### src/rtl/guess_game_pkg.sv
// Shared types for the number-guessing controller:
// FSM state encoding and comparator flag decode.
package guess_game_pkg;

    typedef enum logic [2:0] {
        IDLE = 3'd0,
        PLAY = 3'd1,
        WAIT = 3'd2,
        WIN  = 3'd3,
        LOSE = 3'd4
    } state_t;

    typedef enum logic [1:0] {
        EQ,
        GT,
        LT,
        INVALID
    } flag_t;

    // Exactly one flag must be set; anything else is a comparator in reset or glitching
    function automatic flag_t decode_flags(
        input logic equal,
        input logic larger,
        input logic smaller
    );
        case ({equal, larger, smaller})
            3'b100:  return EQ;
            3'b010:  return GT;
            3'b001:  return LT;
            default: return INVALID;
        endcase
    endfunction

endpackage

### src/rtl/try_counter.sv
// Saturating attempt counter with synchronous clear and a flag
// raised when the value being loaded this cycle reaches MAX.
module try_counter #(
    parameter int MAX = 7,
    parameter int W   = 4
) (
    input  logic         clk,
    input  logic         rst,
    input  logic         clr,
    input  logic         en,
    output logic [W-1:0] count,
    output logic         term
);

    localparam logic [W-1:0] MAX_V = W'(MAX);

    logic [W-1:0] count_next;

    always_comb begin
        count_next = count;
        if (clr)
            count_next = '0;
        else if (en && count != MAX_V)
            count_next = count + W'(1);
    end

    // Looks at the post-update value so the FSM can end the game on the same edge
    assign term = (count_next == MAX_V);

    always_ff @(posedge clk or negedge rst) begin
        if (!rst)
            count <= '0;
        else
            count <= count_next;
    end

endmodule

### src/rtl/guess_game_ctrl.sv
// Guess-game controller: consumes registered comparator flags,
// counts attempts, latches hints and declares win or lose.
module guess_game_ctrl #(
    parameter int MAX_TRIES = 7,
    parameter int TRY_W     = 4
) (
    input  logic             clk,
    input  logic             rst,
    input  logic             start,
    input  logic             guess_valid,
    input  logic             equal,
    input  logic             larger,
    input  logic             smaller,
    output logic             guess_ready,
    output logic             hint_high,
    output logic             hint_low,
    output logic             win,
    output logic             lose,
    output logic [TRY_W-1:0] attempts
);

    import guess_game_pkg::*;

    state_t state;
    flag_t  flag;
    logic   cnt_en;
    logic   term;

    assign flag   = decode_flags(equal, larger, smaller);
    assign cnt_en = (state == WAIT) && (flag != INVALID);

    try_counter #(
        .MAX (MAX_TRIES),
        .W   (TRY_W)
    ) u_try_counter (
        .clk   (clk),
        .rst   (rst),
        .clr   (start),
        .en    (cnt_en),
        .count (attempts),
        .term  (term)
    );

    always_ff @(posedge clk or negedge rst) begin
        if (!rst) begin
            state       <= IDLE;
            guess_ready <= 1'b0;
            hint_high   <= 1'b0;
            hint_low    <= 1'b0;
            win         <= 1'b0;
            lose        <= 1'b0;
        end else if (start) begin
            state       <= PLAY;
            guess_ready <= 1'b1;
            hint_high   <= 1'b0;
            hint_low    <= 1'b0;
            win         <= 1'b0;
            lose        <= 1'b0;
        end else begin
            unique case (state)
                IDLE: ;
                PLAY: begin
                    if (guess_valid) begin
                        state       <= WAIT;
                        guess_ready <= 1'b0;
                    end
                end
                WAIT: begin
                    unique case (flag)
                        EQ: begin
                            state     <= WIN;
                            win       <= 1'b1;
                            hint_high <= 1'b0;
                            hint_low  <= 1'b0;
                        end
                        GT, LT: begin
                            hint_high <= (flag == GT);
                            hint_low  <= (flag == LT);
                            if (term) begin
                                state <= LOSE;
                                lose  <= 1'b1;
                            end else begin
                                state       <= PLAY;
                                guess_ready <= 1'b1;
                            end
                        end
                        INVALID: begin
                            state       <= PLAY;
                            guess_ready <= 1'b1;
                        end
                    endcase
                end
                WIN, LOSE: ;
                default: begin
                    state       <= IDLE;
                    guess_ready <= 1'b0;
                    win         <= 1'b0;
                    lose        <= 1'b0;
                end
            endcase
        end
    end

endmodule
### config.mk
export PLATFORM = ihp-sg13g2
export DESIGN_NAME = guess_game_ctrl
export DESIGN_NICKNAME = d
export VERILOG_FILES = /design/src/rtl/guess_game_pkg.sv /design/src/rtl/try_counter.sv /design/src/rtl/guess_game_ctrl.sv
export SDC_FILE = /design/constraint.sdc
export NUM_CORES = 1
export LEC_CHECK = 0
export BUFFER_PORTS_ARGS = -buffer_cell sg13g2_buf_2
export CAP_MARGIN = 15
export CORE_AREA = 24 24 87 90
export CTS_CLUSTER_DIAMETER = 40
export CTS_CLUSTER_SIZE = 6
export DETAILED_ROUTE_END_ITERATION = 10
export DIE_AREA = 0 0 111 114
export SLEW_MARGIN = 25
export SYNTH_ARGS = -nofsm -noshare
export SYNTH_HDL_FRONTEND = slang
export SYNTH_SLANG_ARGS = --single-unit
### constraint.sdc
create_clock -name clk -period 0.9 [get_ports clk]
set_input_delay 0.045 -clock clk [delete_from_list [all_inputs] [get_ports clk]]
set_output_delay 0.045 -clock clk [all_outputs]
set_load 0.005 [all_outputs]
### ihp-sg13g2_excerpts/config.mk
# Excerpt of ihp-sg13g2/config.mk
# The design's config.mk overrides what is set with ?=.
export DONT_USE_CELLS += \
sg13g2_lgcp_1 \
sg13g2_sighold \
sg13g2_slgcp_1 \
sg13g2_dfrbp_2
export CORE_MARGIN ?= 17.5
export PLACE_DENSITY ?= 0.65
export MIN_ROUTING_LAYER    ?= Metal2
export MAX_ROUTING_LAYER    ?= Metal5
### ihp-sg13g2_excerpts/tech.lef
# Excerpt of ihp-sg13g2/lef/sg13g2_tech.lef
LAYER Metal2
  TYPE ROUTING ;
  DIRECTION VERTICAL ;
  PITCH 0.48 ;
  WIDTH 0.20 ;
END Metal2
LAYER Metal3
  TYPE ROUTING ;
  DIRECTION HORIZONTAL ;
  PITCH 0.42 ;
  WIDTH 0.20 ;
END Metal3
LAYER Metal4
  TYPE ROUTING ;
  DIRECTION VERTICAL ;
  PITCH 0.48 ;
  WIDTH 0.20 ;
END Metal4
LAYER Metal5
  TYPE ROUTING ;
  DIRECTION HORIZONTAL ;
  PITCH 0.42 ;
  WIDTH 0.20 ;
END Metal5
# Excerpt of ihp-sg13g2/lef/sg13g2_stdcell.lef
SITE CoreSite
  CLASS CORE ;
  SIZE 0.48 BY 3.78 ;
END CoreSite
### ihp-sg13g2_excerpts/setRC.tcl
# Excerpt of ihp-sg13g2/setRC.tcl
# kohm/um and pF/um, for estimates until the routed wires are extracted.
set_layer_rc -layer Metal2 -resistance 2.53519E-03 -capacitance 1.69121E-04
set_layer_rc -layer Metal3 -resistance 1.54329E-03 -capacitance 1.82832E-04
set_layer_rc -layer Metal4 -resistance 6.31424E-04 -capacitance 1.66454E-04
set_layer_rc -layer Metal5 -resistance 6.84051E-04 -capacitance 8.57431E-05
set_wire_rc -signal -resistance 2.07259E-03 -capacitance 1.73072E-04
set_wire_rc -clock -resistance 2.48603E-03 -capacitance 1.44812E-04
### ihp-sg13g2_excerpts/cells.lib
/* An excerpt, not the whole library; the values are those that the flow read. Cells: for some kinds
   of gate, the type with the most instances after synthesis of the first run. It also covers part
   of the worst setup path after synthesis of the first run. Delay tables are given for some arcs of
   that path, cut to the rows and columns near its slews and loads. Of an arc's conditions, only
   those that set its delay on the path are kept. Further tables are examples, with their first few
   index points only. Other cells, attributes and tables are omitted. */
/* ihp-sg13g2/lib/sg13g2_stdcell_typ_1p20V_25C.lib */
library (sg13g2_stdcell_typ_1p20V_25C) {
  delay_model : table_lookup;
  capacitive_load_unit (1,pf);
  leakage_power_unit : "1pW";
  time_unit : "1ns";
  voltage_unit : "1V";
  nom_temperature : 25;
  nom_voltage : 1.2;
  operating_conditions (sg13g2_stdcell_typ_1p20V_25C) {
    process : 1;
    temperature : 25;
    voltage : 1.2;
  }
  power_lut_template (POWER_7x7ds1) {
    variable_1 : input_transition_time;
    variable_2 : total_output_net_capacitance;
  }
  lu_table_template (TIMING_DELAY_7x7ds1) {
    variable_1 : input_net_transition;
    variable_2 : total_output_net_capacitance;
  }
  power_lut_template (passive_POWER_7x1ds1) {
    variable_1 : input_transition_time;
  }
  cell (sg13g2_a21oi_1) {
    area : 9.072;
    cell_leakage_power : 114.477;
    pin (Y) {
      direction : "output";
      function : "!((A1*A2)+B1)";
    }
    pin (A1) {
      direction : "input";
      capacitance : 0.00301392;
      rise_capacitance : 0.00298592;
      fall_capacitance : 0.00304192;
    }
    pin (A2) {
      direction : "input";
      capacitance : 0.00304949;
      rise_capacitance : 0.00309582;
      fall_capacitance : 0.00300316;
    }
    pin (B1) {
      direction : "input";
      capacitance : 0.00287829;
      rise_capacitance : 0.0029488;
      fall_capacitance : 0.00280779;
    }
  }
  cell (sg13g2_a221oi_1) {
    area : 14.5152;
    pin (Y) {
      direction : "output";
      function : "!((A1*A2)+(B1*B2)+C1)";
      timing () {
        related_pin : "A2";
        timing_sense : negative_unate;
        timing_type : combinational;
        when : "(A1 * B1 * !B2 * !C1)";
        cell_rise (TIMING_DELAY_7x7ds1) {
          index_1 ("0.0186, 0.0966, 0.174");
          index_2 ("0.001, 0.0234");
          values ( \
            "0.118621, 0.318279", \
            "0.148888, 0.349803", \
            "0.16945, 0.373222" \
          );
        }
      }
    }
    pin (A1) {
      direction : "input";
      capacitance : 0.00296655;
      rise_capacitance : 0.00294125;
      fall_capacitance : 0.00299185;
    }
    pin (A2) {
      direction : "input";
      capacitance : 0.00300247;
      rise_capacitance : 0.00305076;
      fall_capacitance : 0.00295419;
    }
    pin (B1) {
      direction : "input";
      capacitance : 0.00292453;
      rise_capacitance : 0.00291621;
      fall_capacitance : 0.00293285;
    }
    pin (B2) {
      direction : "input";
      capacitance : 0.00302059;
      rise_capacitance : 0.00308525;
      fall_capacitance : 0.00295594;
    }
    pin (C1) {
      direction : "input";
      capacitance : 0.0028559;
      rise_capacitance : 0.00293337;
      fall_capacitance : 0.00277843;
    }
  }
  cell (sg13g2_buf_16) {
    area : 45.36;
    pin (X) {
      direction : "output";
      function : "A";
      timing () {
        related_pin : "A";
        timing_sense : positive_unate;
        timing_type : combinational;
        cell_rise (TIMING_DELAY_7x7ds1) {
          index_1 ("0.0186, 0.0966");
          index_2 ("0.001, 0.3744");
          values ( \
            "0.0559696, 0.129942", \
            "0.09361, 0.168776" \
          );
        }
      }
    }
    pin (A) {
      direction : "input";
      capacitance : 0.0170499;
      rise_capacitance : 0.0173358;
      fall_capacitance : 0.016764;
    }
  }
  cell (sg13g2_dfrbpq_1) {
    area : 48.9888;
    cell_leakage_power : 510.516;
    pin (Q) {
      direction : "output";
      function : "IQ";
      timing () {
        related_pin : "CLK";
        timing_sense : non_unate;
        timing_type : rising_edge;
        cell_rise (TIMING_DELAY_7x7ds1) {
          index_1 ("0.0186, 0.0966");
          index_2 ("0.001, 0.0234");
          values ( \
            "0.156312, 0.221556", \
            "0.193883, 0.259702" \
          );
        }
      }
    }
    pin (CLK) {
      direction : "input";
      capacitance : 0.00276968;
      rise_capacitance : 0.00296935;
      fall_capacitance : 0.00253673;
      internal_power () {
        rise_power (passive_POWER_7x1ds1) {
          index_1 ("0.0186, 0.0966");
          values ( \
            "0.0110468, 0.0106605" \
          );
        }
      }
    }
    pin (D) {
      direction : "input";
      capacitance : 0.00141962;
      rise_capacitance : 0.00140953;
      fall_capacitance : 0.00142972;
    }
    pin (RESET_B) {
      direction : "input";
      capacitance : 0.00508666;
      rise_capacitance : 0.00509659;
      fall_capacitance : 0.00507838;
    }
    ff (IQ,IQN) {
      clear : "RESET_B'";
      clocked_on : "CLK";
      next_state : "D";
    }
  }
  cell (sg13g2_nand2b_2) {
    area : 14.5152;
    pin (Y) {
      direction : "output";
      function : "!(!A_N*B)";
      timing () {
        related_pin : "B";
        timing_sense : negative_unate;
        timing_type : combinational;
        cell_fall (TIMING_DELAY_7x7ds1) {
          index_1 ("0.0186, 0.0966");
          index_2 ("0.001, 0.0468, 0.078");
          values ( \
            "0.0274965, 0.129096, 0.195818", \
            "0.0485484, 0.170376, 0.237851" \
          );
        }
      }
    }
    pin (A_N) {
      direction : "input";
      capacitance : 0.00219968;
      rise_capacitance : 0.00223209;
      fall_capacitance : 0.00216728;
    }
    pin (B) {
      direction : "input";
      capacitance : 0.00561566;
      rise_capacitance : 0.00570838;
      fall_capacitance : 0.00552294;
    }
  }
  cell (sg13g2_nand3_1) {
    area : 9.072;
    pin (Y) {
      direction : "output";
      function : "!(A*B*C)";
      timing () {
        related_pin : "C";
        timing_sense : negative_unate;
        timing_type : combinational;
        cell_fall (TIMING_DELAY_7x7ds1) {
          index_1 ("0.0186, 0.0966, 0.174");
          index_2 ("0.001, 0.0234");
          values ( \
            "0.0571511, 0.192513", \
            "0.0828929, 0.223763", \
            "0.099889, 0.250183" \
          );
        }
      }
    }
    pin (A) {
      direction : "input";
      capacitance : 0.00287977;
      rise_capacitance : 0.00291574;
      fall_capacitance : 0.0028438;
    }
    pin (B) {
      direction : "input";
      capacitance : 0.00300949;
      rise_capacitance : 0.00311491;
      fall_capacitance : 0.00290407;
    }
    pin (C) {
      direction : "input";
      capacitance : 0.00297917;
      rise_capacitance : 0.00310025;
      fall_capacitance : 0.00285809;
    }
  }
  cell (sg13g2_nor3_2) {
    area : 16.3296;
    pin (Y) {
      direction : "output";
      function : "!(A+B+C)";
      timing () {
        related_pin : "C";
        timing_sense : negative_unate;
        timing_type : combinational;
        cell_rise (TIMING_DELAY_7x7ds1) {
          index_1 ("0.0186, 0.0966, 0.174");
          index_2 ("0.001, 0.0468, 0.078");
          values ( \
            "0.0462979, 0.253526, 0.390759", \
            "0.0695274, 0.282839, 0.420789", \
            "0.0837911, 0.313448, 0.451341" \
          );
        }
      }
    }
    pin (A) {
      direction : "input";
      capacitance : 0.00575969;
      rise_capacitance : 0.00569391;
      fall_capacitance : 0.00582547;
    }
    pin (B) {
      direction : "input";
      capacitance : 0.0057518;
      rise_capacitance : 0.00575015;
      fall_capacitance : 0.00575344;
    }
    pin (C) {
      direction : "input";
      capacitance : 0.00557185;
      rise_capacitance : 0.00574315;
      fall_capacitance : 0.00540054;
    }
  }
  cell (sg13g2_o21ai_1) {
    area : 9.072;
    cell_leakage_power : 126.64;
    pin (Y) {
      direction : "output";
      function : "!((A1+A2)*B1)";
      internal_power () {
        related_pin : "B1";
        rise_power (POWER_7x7ds1) {
          index_1 ("0.0186, 0.0966, 0.174");
          index_2 ("0.001, 0.0234");
          values ( \
            "0.00172614, 0.00224959", \
            "0.00156982, 0.00200902", \
            "0.00172095, 0.00186158" \
          );
        }
      }
    }
    pin (A1) {
      direction : "input";
      capacitance : 0.00337155;
      rise_capacitance : 0.00346418;
      fall_capacitance : 0.00327892;
    }
    pin (A2) {
      direction : "input";
      capacitance : 0.0033406;
      rise_capacitance : 0.00352754;
      fall_capacitance : 0.00315366;
    }
    pin (B1) {
      direction : "input";
      capacitance : 0.00320963;
      rise_capacitance : 0.00329962;
      fall_capacitance : 0.00311964;
    }
  }
}
== Word level (Yosys, flattened, before mapping) ==
Index checks and enable logic that the tools add are counted.

* Register bits: 12
* Input bits: 7
* Output and inout bits: 9
* Word-level logic and storage cells: 69

* Add/subtract/negate cells: 1
* Eq/ne operators: 21
* Muxes and demuxes: 26
* Reductions and logical operators: 14

{| class="wikitable"
|+ Operator list
! operator !! number
|-
| 3-bit case mux with 3 select lines || 2
|-
| 1-bit 2-to-1 mux || 12
|-
| 1-bit case mux with 2 select lines || 5
|-
| 3-bit by 2-bit == test with 1-bit output, second input constant || 3
|-
| 3-bit 2-to-1 mux || 3
|-
| 4-bit 2-to-1 mux || 2
|-
| 3-bit by 1-bit == test with 1-bit output, second input constant || 2
|-
| 3-bit == test, second input constant || 2
|-
| 3-bit by 2-bit inequality test with 1-bit output, second input constant || 2
|-
| 3-bit inequality test, second input constant || 2
|-
| 2-bit case mux with 3 select lines || 1
|-
| 2-bit AND reduction || 3
|-
| 4-bit by 1-bit adder with 4-bit output, second input constant || 1
|-
| 2-bit == test, second input constant || 2
|-
| 4-bit by 3-bit == test with 1-bit output, second input constant || 1
|-
| 2-bit by 1-bit inequality test with 1-bit output, second input constant || 2
|-
| 4-bit by 2-bit inequality test with 1-bit output, second input constant || 1
|-
| 4-bit by 3-bit inequality test with 1-bit output, second input constant || 1
|-
| 4-bit inequality test, second input constant || 1
|-
| 4-bit AND reduction || 1
|-
| 4-bit OR reduction || 1
|-
| 3-bit zero test || 1
|-
| 1-bit case mux with 3 select lines || 1
|-
| 3-bit AND reduction || 1
|-
| 8 further kinds || 9
|}

== Depth between registers and ports, before layout ==
Gate-level depths: netlist of the first run.

* Depth in word-level cells: 12
* Depth in mapped cells: 5
* Depth with buffers taken out: 4

== Modules after synthesis ==
Synthesis of the first run repeated with hierarchy kept, for this count alone.

* Cell total of the unflattened synthesis: 82
* Area total of the unflattened synthesis: 1291.7 um^2

{| class="wikitable"
|+ Modules (own cells, without submodules)
! module !! times used !! cells each !! area an instance (um^2) !! sequential area each (um^2)
|-
| guess_game_ctrl || 1 || 62 || 950.6 || 391.9
|-
| try_counter || 1 || 20 || 341.1 || 196.0
|}

== Worst setup path after synthesis of the first run ==
OpenSTA, ideal clock, no wires.

* Path type: flip-flop to flip-flop
* Start: register state[1]
* End: register u_try_counter.count[2]
* Arrival: 0.740 ns
* Data required time: 0.762 ns
* Setup slack: 0.022 ns
* Cell stages (with the launch flop): 6
* Clock period less this slack: 0.878 ns
* Path through: dfrbpq_1 buf_16 nand2b_2 nor3_2 nand3_1 a221oi_1

* Word-level cells in the longest chain between the ends: 5

{| class="wikitable"
|+ RTL lines
! what !! RTL line !! source
|-
| from (decl) || guess_game_ctrl.sv:24 || <nowiki>state_t state;</nowiki>
|-
| from (signal assigned) || guess_game_ctrl.sv:46 || <nowiki>state <= IDLE;</nowiki>
|-
| from (signal assigned) || guess_game_ctrl.sv:53 || <nowiki>state <= PLAY;</nowiki>
|-
| from (signal assigned) || guess_game_ctrl.sv:64 || <nowiki>state <= WAIT;</nowiki>
|-
| 3-bit by 2-bit == test with 1-bit output || guess_game_ctrl.sv:30 || <nowiki>assign cnt_en = (state == WAIT) && (flag != INVALID);</nowiki>
|-
| 1-bit logical AND || guess_game_ctrl.sv:30 ||
|-
| 1-bit logical AND || try_counter.sv:23 || <nowiki>else if (en && count != MAX_V)</nowiki>
|-
| 4-bit 2-to-1 mux || try_counter.sv:23 ||
|-
| 4-bit 2-to-1 mux || try_counter.sv:21 || <nowiki>if (clr)</nowiki>
|-
| via u_try_counter.count_next[2] || try_counter.sv:17 || <nowiki>logic [W-1:0] count_next;</nowiki>
|-
| to (signal assigned) || try_counter.sv:34 || <nowiki>count <= count_next;</nowiki>
|-
| to (decl) || try_counter.sv:11 || <nowiki>output logic [W-1:0] count,</nowiki>
|}

The timed path passes the listed nets, and every way through them passes these cells.
A chain may end at the register's enable or synchronous reset.

== Worst setup path after layout of the first run ==
* Start: register state[0]
* End: register u_try_counter.count[3]

Same word-level chain as after synthesis.

== The excerpt's cells in the synthesized netlist of the first run ==
{| class="wikitable"
|+ Cells by type
! cell !! number !! area of all instances (um^2)
|-
| dfrbpq_1 || 12 || 587.9
|-
| o21ai_1 || 12 || 108.9
|-
| a21oi_1 || 9 || 81.6
|-
| nand3_1 || 2 || 18.1
|-
| buf_16 || 1 || 45.4
|-
| nor3_2 || 1 || 16.3
|-
| a221oi_1 || 1 || 14.5
|-
| nand2b_2 || 1 || 14.5
|-
| types not in the excerpt (19) || 47 || 446.3
|-
| total || 86 || 1333.5
|}

== Worst setup path after synthesis of the first run, arc by arc ==
OpenSTA, ideal clock, no wires.

* Path type: flip-flop to flip-flop
* Clock arrival at the launching flip-flop: 0.0000 ns

{| class="wikitable"
|+ Arcs
! cell !! timing arc !! edges !! input transition (ns) !! fanout !! load capacitance (pF) !! cell delay (ns) !! output arrival (ns)
|-
| dfrbpq_1 || CLK -> Q || rise -> rise || 0.0000 || 1 || 0.0173 || 0.1948 || 0.1948
|-
| buf_16 || A -> X || rise -> rise || 0.0798 || 10 || 0.0327 || 0.0919 || 0.2867
|-
| nand2b_2 || B -> Y || rise -> fall || 0.0249 || 8 || 0.0242 || 0.0814 || 0.3681
|-
| nor3_2 || C -> Y || fall -> rise || 0.0850 || 5 || 0.0144 || 0.1284 || 0.4966
|-
| nand3_1 || C -> Y || rise -> fall || 0.1330 || 1 || 0.0030 || 0.1036 || 0.6001
|-
| a221oi_1 || A2 -> Y || fall -> rise || 0.0628 || 1 || 0.0014 || 0.1394 || 0.7396
|}

* Arrival: 0.7396 ns
* Data required time: 0.7620 ns
* Setup slack: 0.0225 ns

==> metrics.md, run 1 <==
| Metric | Value |
|---|---|
| Status | finished with violations |
| Failing checks | negative setup slack |
| Starting Density | 0.3507 |
| Worst hold slack | 0.1100 ns |
| CTS tree | built |
| PD cells | 636.8 nW/µm² |
| Hold buffers post-CTS | 0 |
| Routed len/inst | 24.17 µm |
| CP required | 0.97 ns |
| RSZ-0062 raised after global routing | true |
| Cell-by-cell trace of the critical path | nand2b_2 -> nor3_2 -> buf_1 -> nand4_1 -> and3_1 |
| Post-route ant nets | 0 |
| Final setup viols | 1 |
| Rel. slew slack | 0.9261 |
| Tap Count | 0 |
| Min Tclk post-route | 0.9111 ns |
| WL final | 2900 µm |
| Total gr overflow | 0 |
| Mapped Cells | 86 |
| Slowest stage cell, crit path | dfrbpq_1 |
| Syn_nets | 93 |
| Final Skew | 0.001429 ns |
| Yosys reg bits | 12 |
| First-pass DRT Iterations | 4 |
| Syn Area/Cell | 15.51 µm² |
| Clock slew at reported path FFs | 0.07 ns |
| Synth area leaders | dfrbpq_1, o21ai_1, a21oi_1, nor3_1, buf_16 |
| Row count | 16 |
| Post-synthesis sequential area ratio | 0.4408 |
| Clock tree buffer depth | 2 |
| 1st-iter DRT viols | 48 |
| Nets@finish | 129 |
| Clk sinks | 12 |
| Hold Vio Cnt, Final | 0 |
| F_max | 1.098 GHz |
| Die X-Extent | 111 µm |
| DP Wirelength | 2187 µm |
| Die ar. | 12,650 µm² |
| Clk Latency, worst-skew pair | 0.17 ns |
| Core area | 3803 µm² |
| Area leader, netlist | dfrbpq_1 |
| Antenna violations before repair | 0 |
| Worst EP arrival | 0.98 ns |
| TritonCTS Buffers | 3 |
| Netlist cell types | 27 |
| Layout area overhead | 20.27% |
| Tot GR Track Use | 0.03164 |
| Synth top area share | 0.4408 |
| DR vias/cell | 6.242 |
| Port bufs | 15 |
| Num ports | 16 |
| Leakage power | 142.5 nW |
| Synth Cell Area | 1334 µm² |
| Max stage delay on crit path | 0.19 ns |
| Die height | 114 µm |
| WP buf/inv | 1 |
| Proportion of layout cells with a drive suffix above 1 | 0.2250 |
| CTS root buf | buf_2 |
| Cell family with most CP delay | simple AND/OR/NAND/NOR gates |
| Via count | 749 |
| Diodes inserted | 0 |
| Crit Path Category | reg -> reg |
| Final Slew Violations | 0 |
| Syn. warnings | 1 |
| Worst setup slack after layout | -0.01110 ns |
| GPL Wtd Cong | 0.4866 |
| FILL cells | 248 |
| Finished Core Util | 0.4218 |
| Number of global-route vias before repair | 740 |
| Worst Hold Class | in -> reg |
| Critical path peak fanout | 4 |
| H-tree Lvls | 1 |
| Largest net degree at the start of global routing | 9 |
| Max-cap violations | 0 |
| Worst-margin pin slew | 0.1854 ns |
| CP Launch Type | flip-flop |
| Tcrit/Tclk final | 1.012 |
| First-pass GRT wire length | 4384 µm |
| Element type at the critical path end | flip-flop |
| Pins over their fanout limit | 0 |
| DRC violations left | 0 |
| Maximum VDD drop | 4.873 mV |
| DP Worst Slack | 0.02595 ns |
==> path summary, 6_finish.rpt <==
check                                        from                      to  slack [ns]  depth (start not counted)
max reg2reg                              state[0]  u_try_counter.count[3]       -0.01                          5
max                                      state[0]  u_try_counter.count[3]       -0.01                          5
min reg2reg                u_try_counter.count[0]  u_try_counter.count[0]        0.34                          2
min                                   guess_valid                state[1]        0.11                          3
min in group asynchronous                     rst  u_try_counter.count[0]        0.12                          1
max in group asynchronous                     rst  u_try_counter.count[2]        0.61                          2
==> flip-flops by register name, summed over array words and instances, names as in the netlist <==
register	cells
hint_low	1
state	3
hint_high	1
guess_ready	1
win	1
lose	1
u_try_counter.count	4
==> Yosys cell counts <==
cell / n
a221oi_1: 1
nand3_1: 2
nor2b_1: 1
buf_16: 1
mux2_2: 1
buf_1: 1
o21ai_1: 12
inv_1: 7
nand4_1: 1
nand2b_2: 1
nand2b_1: 4
nand3b_1: 3
a22oi_1: 1
buf_2: 1
nor2_1: 6
xnor2_1: 1
nor3_2: 1
nor4_1: 2
and4_1: 2
xor2_1: 1
or4_1: 1
nand2_1: 3
and3_1: 2
nor3_1: 7
a21oi_1: 9
and2_1: 2
dfrbpq_1: 12
==> repair_timing <==
action | 4_1_cts | 5_1_grt
gates resized for setup | 0 | 5
setup buffers | 2 | 4
endpoints found under the setup margin | 1 | 9
pin swaps | 0 | 3
==> per-layer routing <==
layer,GRT usage,up-vias,part of all wire,routed length [µm]
Metal4,0,0,0.015,44
Metal1,-,385,-,-
Metal3,0.05996,16,0.49,1416
Metal2,0.06710,348,0.50,1438
Metal5,0,-,0,0
==> power breakdown <==
group          switching [mW]  internal, mW
registers             0.00637         0.723
logic                  0.0646        0.0442
clock network           0.116        0.0671
total                   0.187         0.834
==> placed cells by master, fill, tap and decap left out <==
cell type and count:
mux2_2 1, nand2b_2 1, nor3_2 3, a22oi_1 1, nand4_1 1, dfrbpq_2 1, xor2_1 1, dfrbpq_1 11
nand2b_1 4, nand2_1 3, xnor2_1 1, nand3_1 2, and4_1 2, and2_1 2, nor4_1 1, buf_2 20
inv_1 7, nor4_2 1, nor2_1 6, or4_1 1, o21ai_1 12, nand3b_1 3, and3_1 2, nor2b_1 1
buf_1 17, nor3_1 5, a21oi_1 9, a221oi_1 1
==> stage by stage <==
step	total power [mW]	TNS, ns	std cells	instance area [µm²]
floorplan	0.8139	0	86	1334
global placement	0.8449	0	111	1504
detailed placement	0.8464	0	111	1504
CTS	1.019	0	116	1546
global route	1.060	-0.4836	120	1604
finish	1.021	-0.01110	120	1604
==> worst register-to-register path, stage by stage (launching register included) <==
cell	delay (ns)
dfrbpq_1	0.19
nand2b_2	0.14
nor3_2	0.16
buf_1	0.11
nand4_1	0.11
and3_1	0.10
==> final cells by class <==
type	count	area (µm²)	share of cell area
Clock buffer	3	27.22	0.01697
Inverter	7	38.10	0.02376
Multi-Input combinational cell	64	671.3	0.4186
Sequential cell	12	589.7	0.3676
Timing Repair Buffer	34	277.6	0.1731
==> kinds of logic after synthesis <==
kind of cell / Yosys count / synth area share
flip-flops: 12 / 0.4408
AO/OA/AOI/OAI: 23 / 0.1619
XOR/XNOR: 2 / 0.02177
buffers and inverters: 10 / 0.07483
AND/OR/NAND/NOR: 38 / 0.2857
multiplexers: 1 / 0.01497
Note: power is estimated with default switching activity, not from simulation.
==> run 2: changes to the inputs <==
CTS_CLUSTER_DIAMETER = unset   (was 40)
clock period = 1.1 ns   (was 0.9 ns; I/O delays follow)
==> metrics.md, run 2 (synthesis gave the netlist of run 1 again) <==
| Metric | Value |
|---|---|
| Leakage power | 151.5 nW (+6.3%) |
| First-pass DRT Iterations | 4 (unchanged) |
| Via count | 675 (-9.9%) |
| Tap Count | 0 (unchanged) |
| Crit Path Category | reg -> reg |
| Row count | 16 (unchanged) |
| WL final | 2616 µm (-9.8%) |
| Gate power share | 0.093 (-0.014) |
| Antenna violations before repair | 0 (unchanged) |
| Num ports | 16 (unchanged) |
| Tcrit/Tclk final | 0.9086 (-0.1037) |
| Final Skew | 0.004547 ns (+0.003118 ns) |
| DR vias/cell | 6.429 (+3.0%) |
| Sw Ratio | 0.1746 (-0.008316) |
| F_max | 1.001 GHz (-8.8%) |
| Regs by FF count | u_try_counter.count x4, state x3 |
| Rel. slew slack | 0.8983 (-0.02781) |
| Most common cell after layout, fill and taps aside | buf_2 |
| RSZ-0062 raised after global routing | false |
| Die X-Extent | 111 µm (unchanged) |
| Routed len/inst | 24.91 µm (+3.1%) |
| Post-route ant nets | 0 (unchanged) |
| Clk Latency, worst-skew pair | 0.17 ns (about the same) |
| Final setup viols | 0 (-1) |
| Nets@finish | 114 (-12%) |
| Worst-margin pin slew | 0.2551 ns (+0.06973 ns) |
| Layout area overhead | 9.796% |
| H-tree Lvls | 1 (unchanged) |
| Die height | 114 µm (unchanged) |
| Number of global-route vias before repair | 653 (-12%) |
| Part of the power in registers | 0.730 (+0.016) |
| Min Tclk post-route | 0.9995 ns (+0.08840 ns) |
| Starting Density | 0.3507 (unchanged) |
| DP Worst Slack | 0.1376 ns (+0.1116 ns) |
| Clock power frac | 0.177 (-0.002) |
| DP Wirelength | 2050 µm (-6.3%) |
| Status | finished clean |
| Cts repair resizes | 0 (unchanged) |
| Number of post-CTS setup repair buffers | 0 (-2) |
| PD cells | 560.8 nW/µm² (-12%) |
| Leading cell types in the layout, fill and taps excluded | buf_2, o21ai_1, dfrbpq_1 |
| 1st-iter DRT viols | 62 (+29%) |
| Port bufs | 15 (unchanged) |
| Largest net degree at the start of global routing | 9 (unchanged) |
| CP Launch Type | flip-flop |
| TritonCTS Buffers | 3 (unchanged) |
| Total gr overflow | 0 (unchanged) |
| DP Area | 1437 µm² (-4.5%) |
| Element type at the critical path end | flip-flop |
| Worst setup slack after layout | 0.1005 ns (+0.1116 ns) |
| GPL Wtd Cong | 0.4783 (-1.7%) |
| CTS tree | built |
| Largest register by flop count | u_try_counter.count |
| FILL cells | 248 (unchanged) |
| CP required | 1.13 ns (+0.16 ns) |
| Maximum VDD drop | 5.208 mV (+6.9%) |
| Max-cap violations | 0 (unchanged) |
| Clock tree buffer depth | 2 (unchanged) |
| Diodes inserted | 0 (unchanged) |
| Core area | 3803 µm² (unchanged) |
| First-pass GRT wire length | 4082 µm (-6.9%) |
| Clock slew at reported path FFs | 0.07 ns (about the same) |
| Hold Vio Cnt, Final | 0 (unchanged) |
| DRC violations left | 0 (unchanged) |
| Worst EP arrival | 1.03 ns (+0.05 ns) |
| Final Slew Violations | 0 (unchanged) |
| Setup TNS | 0 ns (+0.01110 ns) |
| Worst Hold Class | in -> async |
| Clk sinks | 12 (unchanged) |
| Die ar. | 12,650 µm² (unchanged) |
| CTS root buf | buf_2 |
| Max FFs per register | 4 (unchanged) |
| Int Power | 0.6776 mW (-19%) |
| Critical path peak fanout | 8 (+4) |
| Final instance area | 1464 µm² (-8.7%) |
| Tot GR Track Use | 0.03007 (-0.001561) |
| Hold buffers post-CTS | 0 (unchanged) |
| P_sw | 0.1434 mW (-23%) |
| Proportion of layout cells with a drive suffix above 1 | 0.2000 (-0.02500) |
| Pins over their fanout limit | 0 (unchanged) |
## run 2: changes by cell type in the layout (fill, tap and decap cells not counted)
cell	change
nor4_2	-1
buf_2	-2
buf_1	-13
dfrbpq_1	+1
nor4_1	+1
dfrbpq_2	-1
nor3_2	-2
nor3_1	+2
## run 2: per-layer routing
metal | global-route usage | vias to the layer above | wire length (µm)
Metal5 | 0 | - | 0
Metal4 | 0 | 0 | 36
Metal3 | 0.05428 | 12 | 1323
Metal2 | 0.06749 | 308 | 1255
Metal1 | - | 355 | -
## run 2: worst paths after layout
kind                       slack [ns]              startpoint                     end  depth (start not counted)
min in group clk                 0.12                   equal                state[1]                          3
setup reg to reg                 0.10                state[0]  u_try_counter.count[2]                          4
setup / recovery                 0.10                state[0]  u_try_counter.count[2]                          4
max in group asynchronous        0.69                     rst  u_try_counter.count[3]                          2
hold reg to reg                  0.33  u_try_counter.count[0]  u_try_counter.count[0]                          2
hold / removal                   0.08                     rst  u_try_counter.count[1]                          1
## run 2: layout make-up
cell class,instances,area [µm²],share of cell area
inverter,7,38.10,0.02602
multi-input combinational,64,645.9,0.4411
sequential,12,587.9,0.4015
timing repair buffer,19,165.1,0.1128
clock buffer,3,27.22,0.01859
## run 2: critical path, cell delays in order (launching register included)
cell,delay [ns]
dfrbpq_1,0.23
nand2b_2,0.19
nor3_2,0.16
nand3_1,0.12
a221oi_1,0.16
## run 2: power by group through the flow
| stage | clock, mW | combinational (mW) | sequential [mW] |
|---|---|---|---|
| 4_1_cts | 0.150 | 0.0759 | 0.599 |
| 5_1_grt | 0.167 | 0.0842 | 0.599 |
| 3_5_place_dp | 0 | 0.0755 | 0.612 |
| 2_1_floorplan | 0 | 0.0552 | 0.611 |
| 3_3_place_gp | 0 | 0.0752 | 0.611 |
| 6_report | 0.146 | 0.0760 | 0.600 |
## run 2: stage by stage
step | std cells | total power, mW | utilization | hold slack (ns)
floorplan | 86 | 0.6659 | - | 0.1520
global placement | 102 | 0.6862 | 0.3779 | 0.2643
detailed placement | 102 | 0.6871 | 0.3779 | 0.2639
CTS | 105 | 0.8248 | 0.3850 | 0.08062
global route | 105 | 0.8500 | 0.3850 | 0.07257
finish | 105 | 0.8211 | 0.3850 | 0.08225
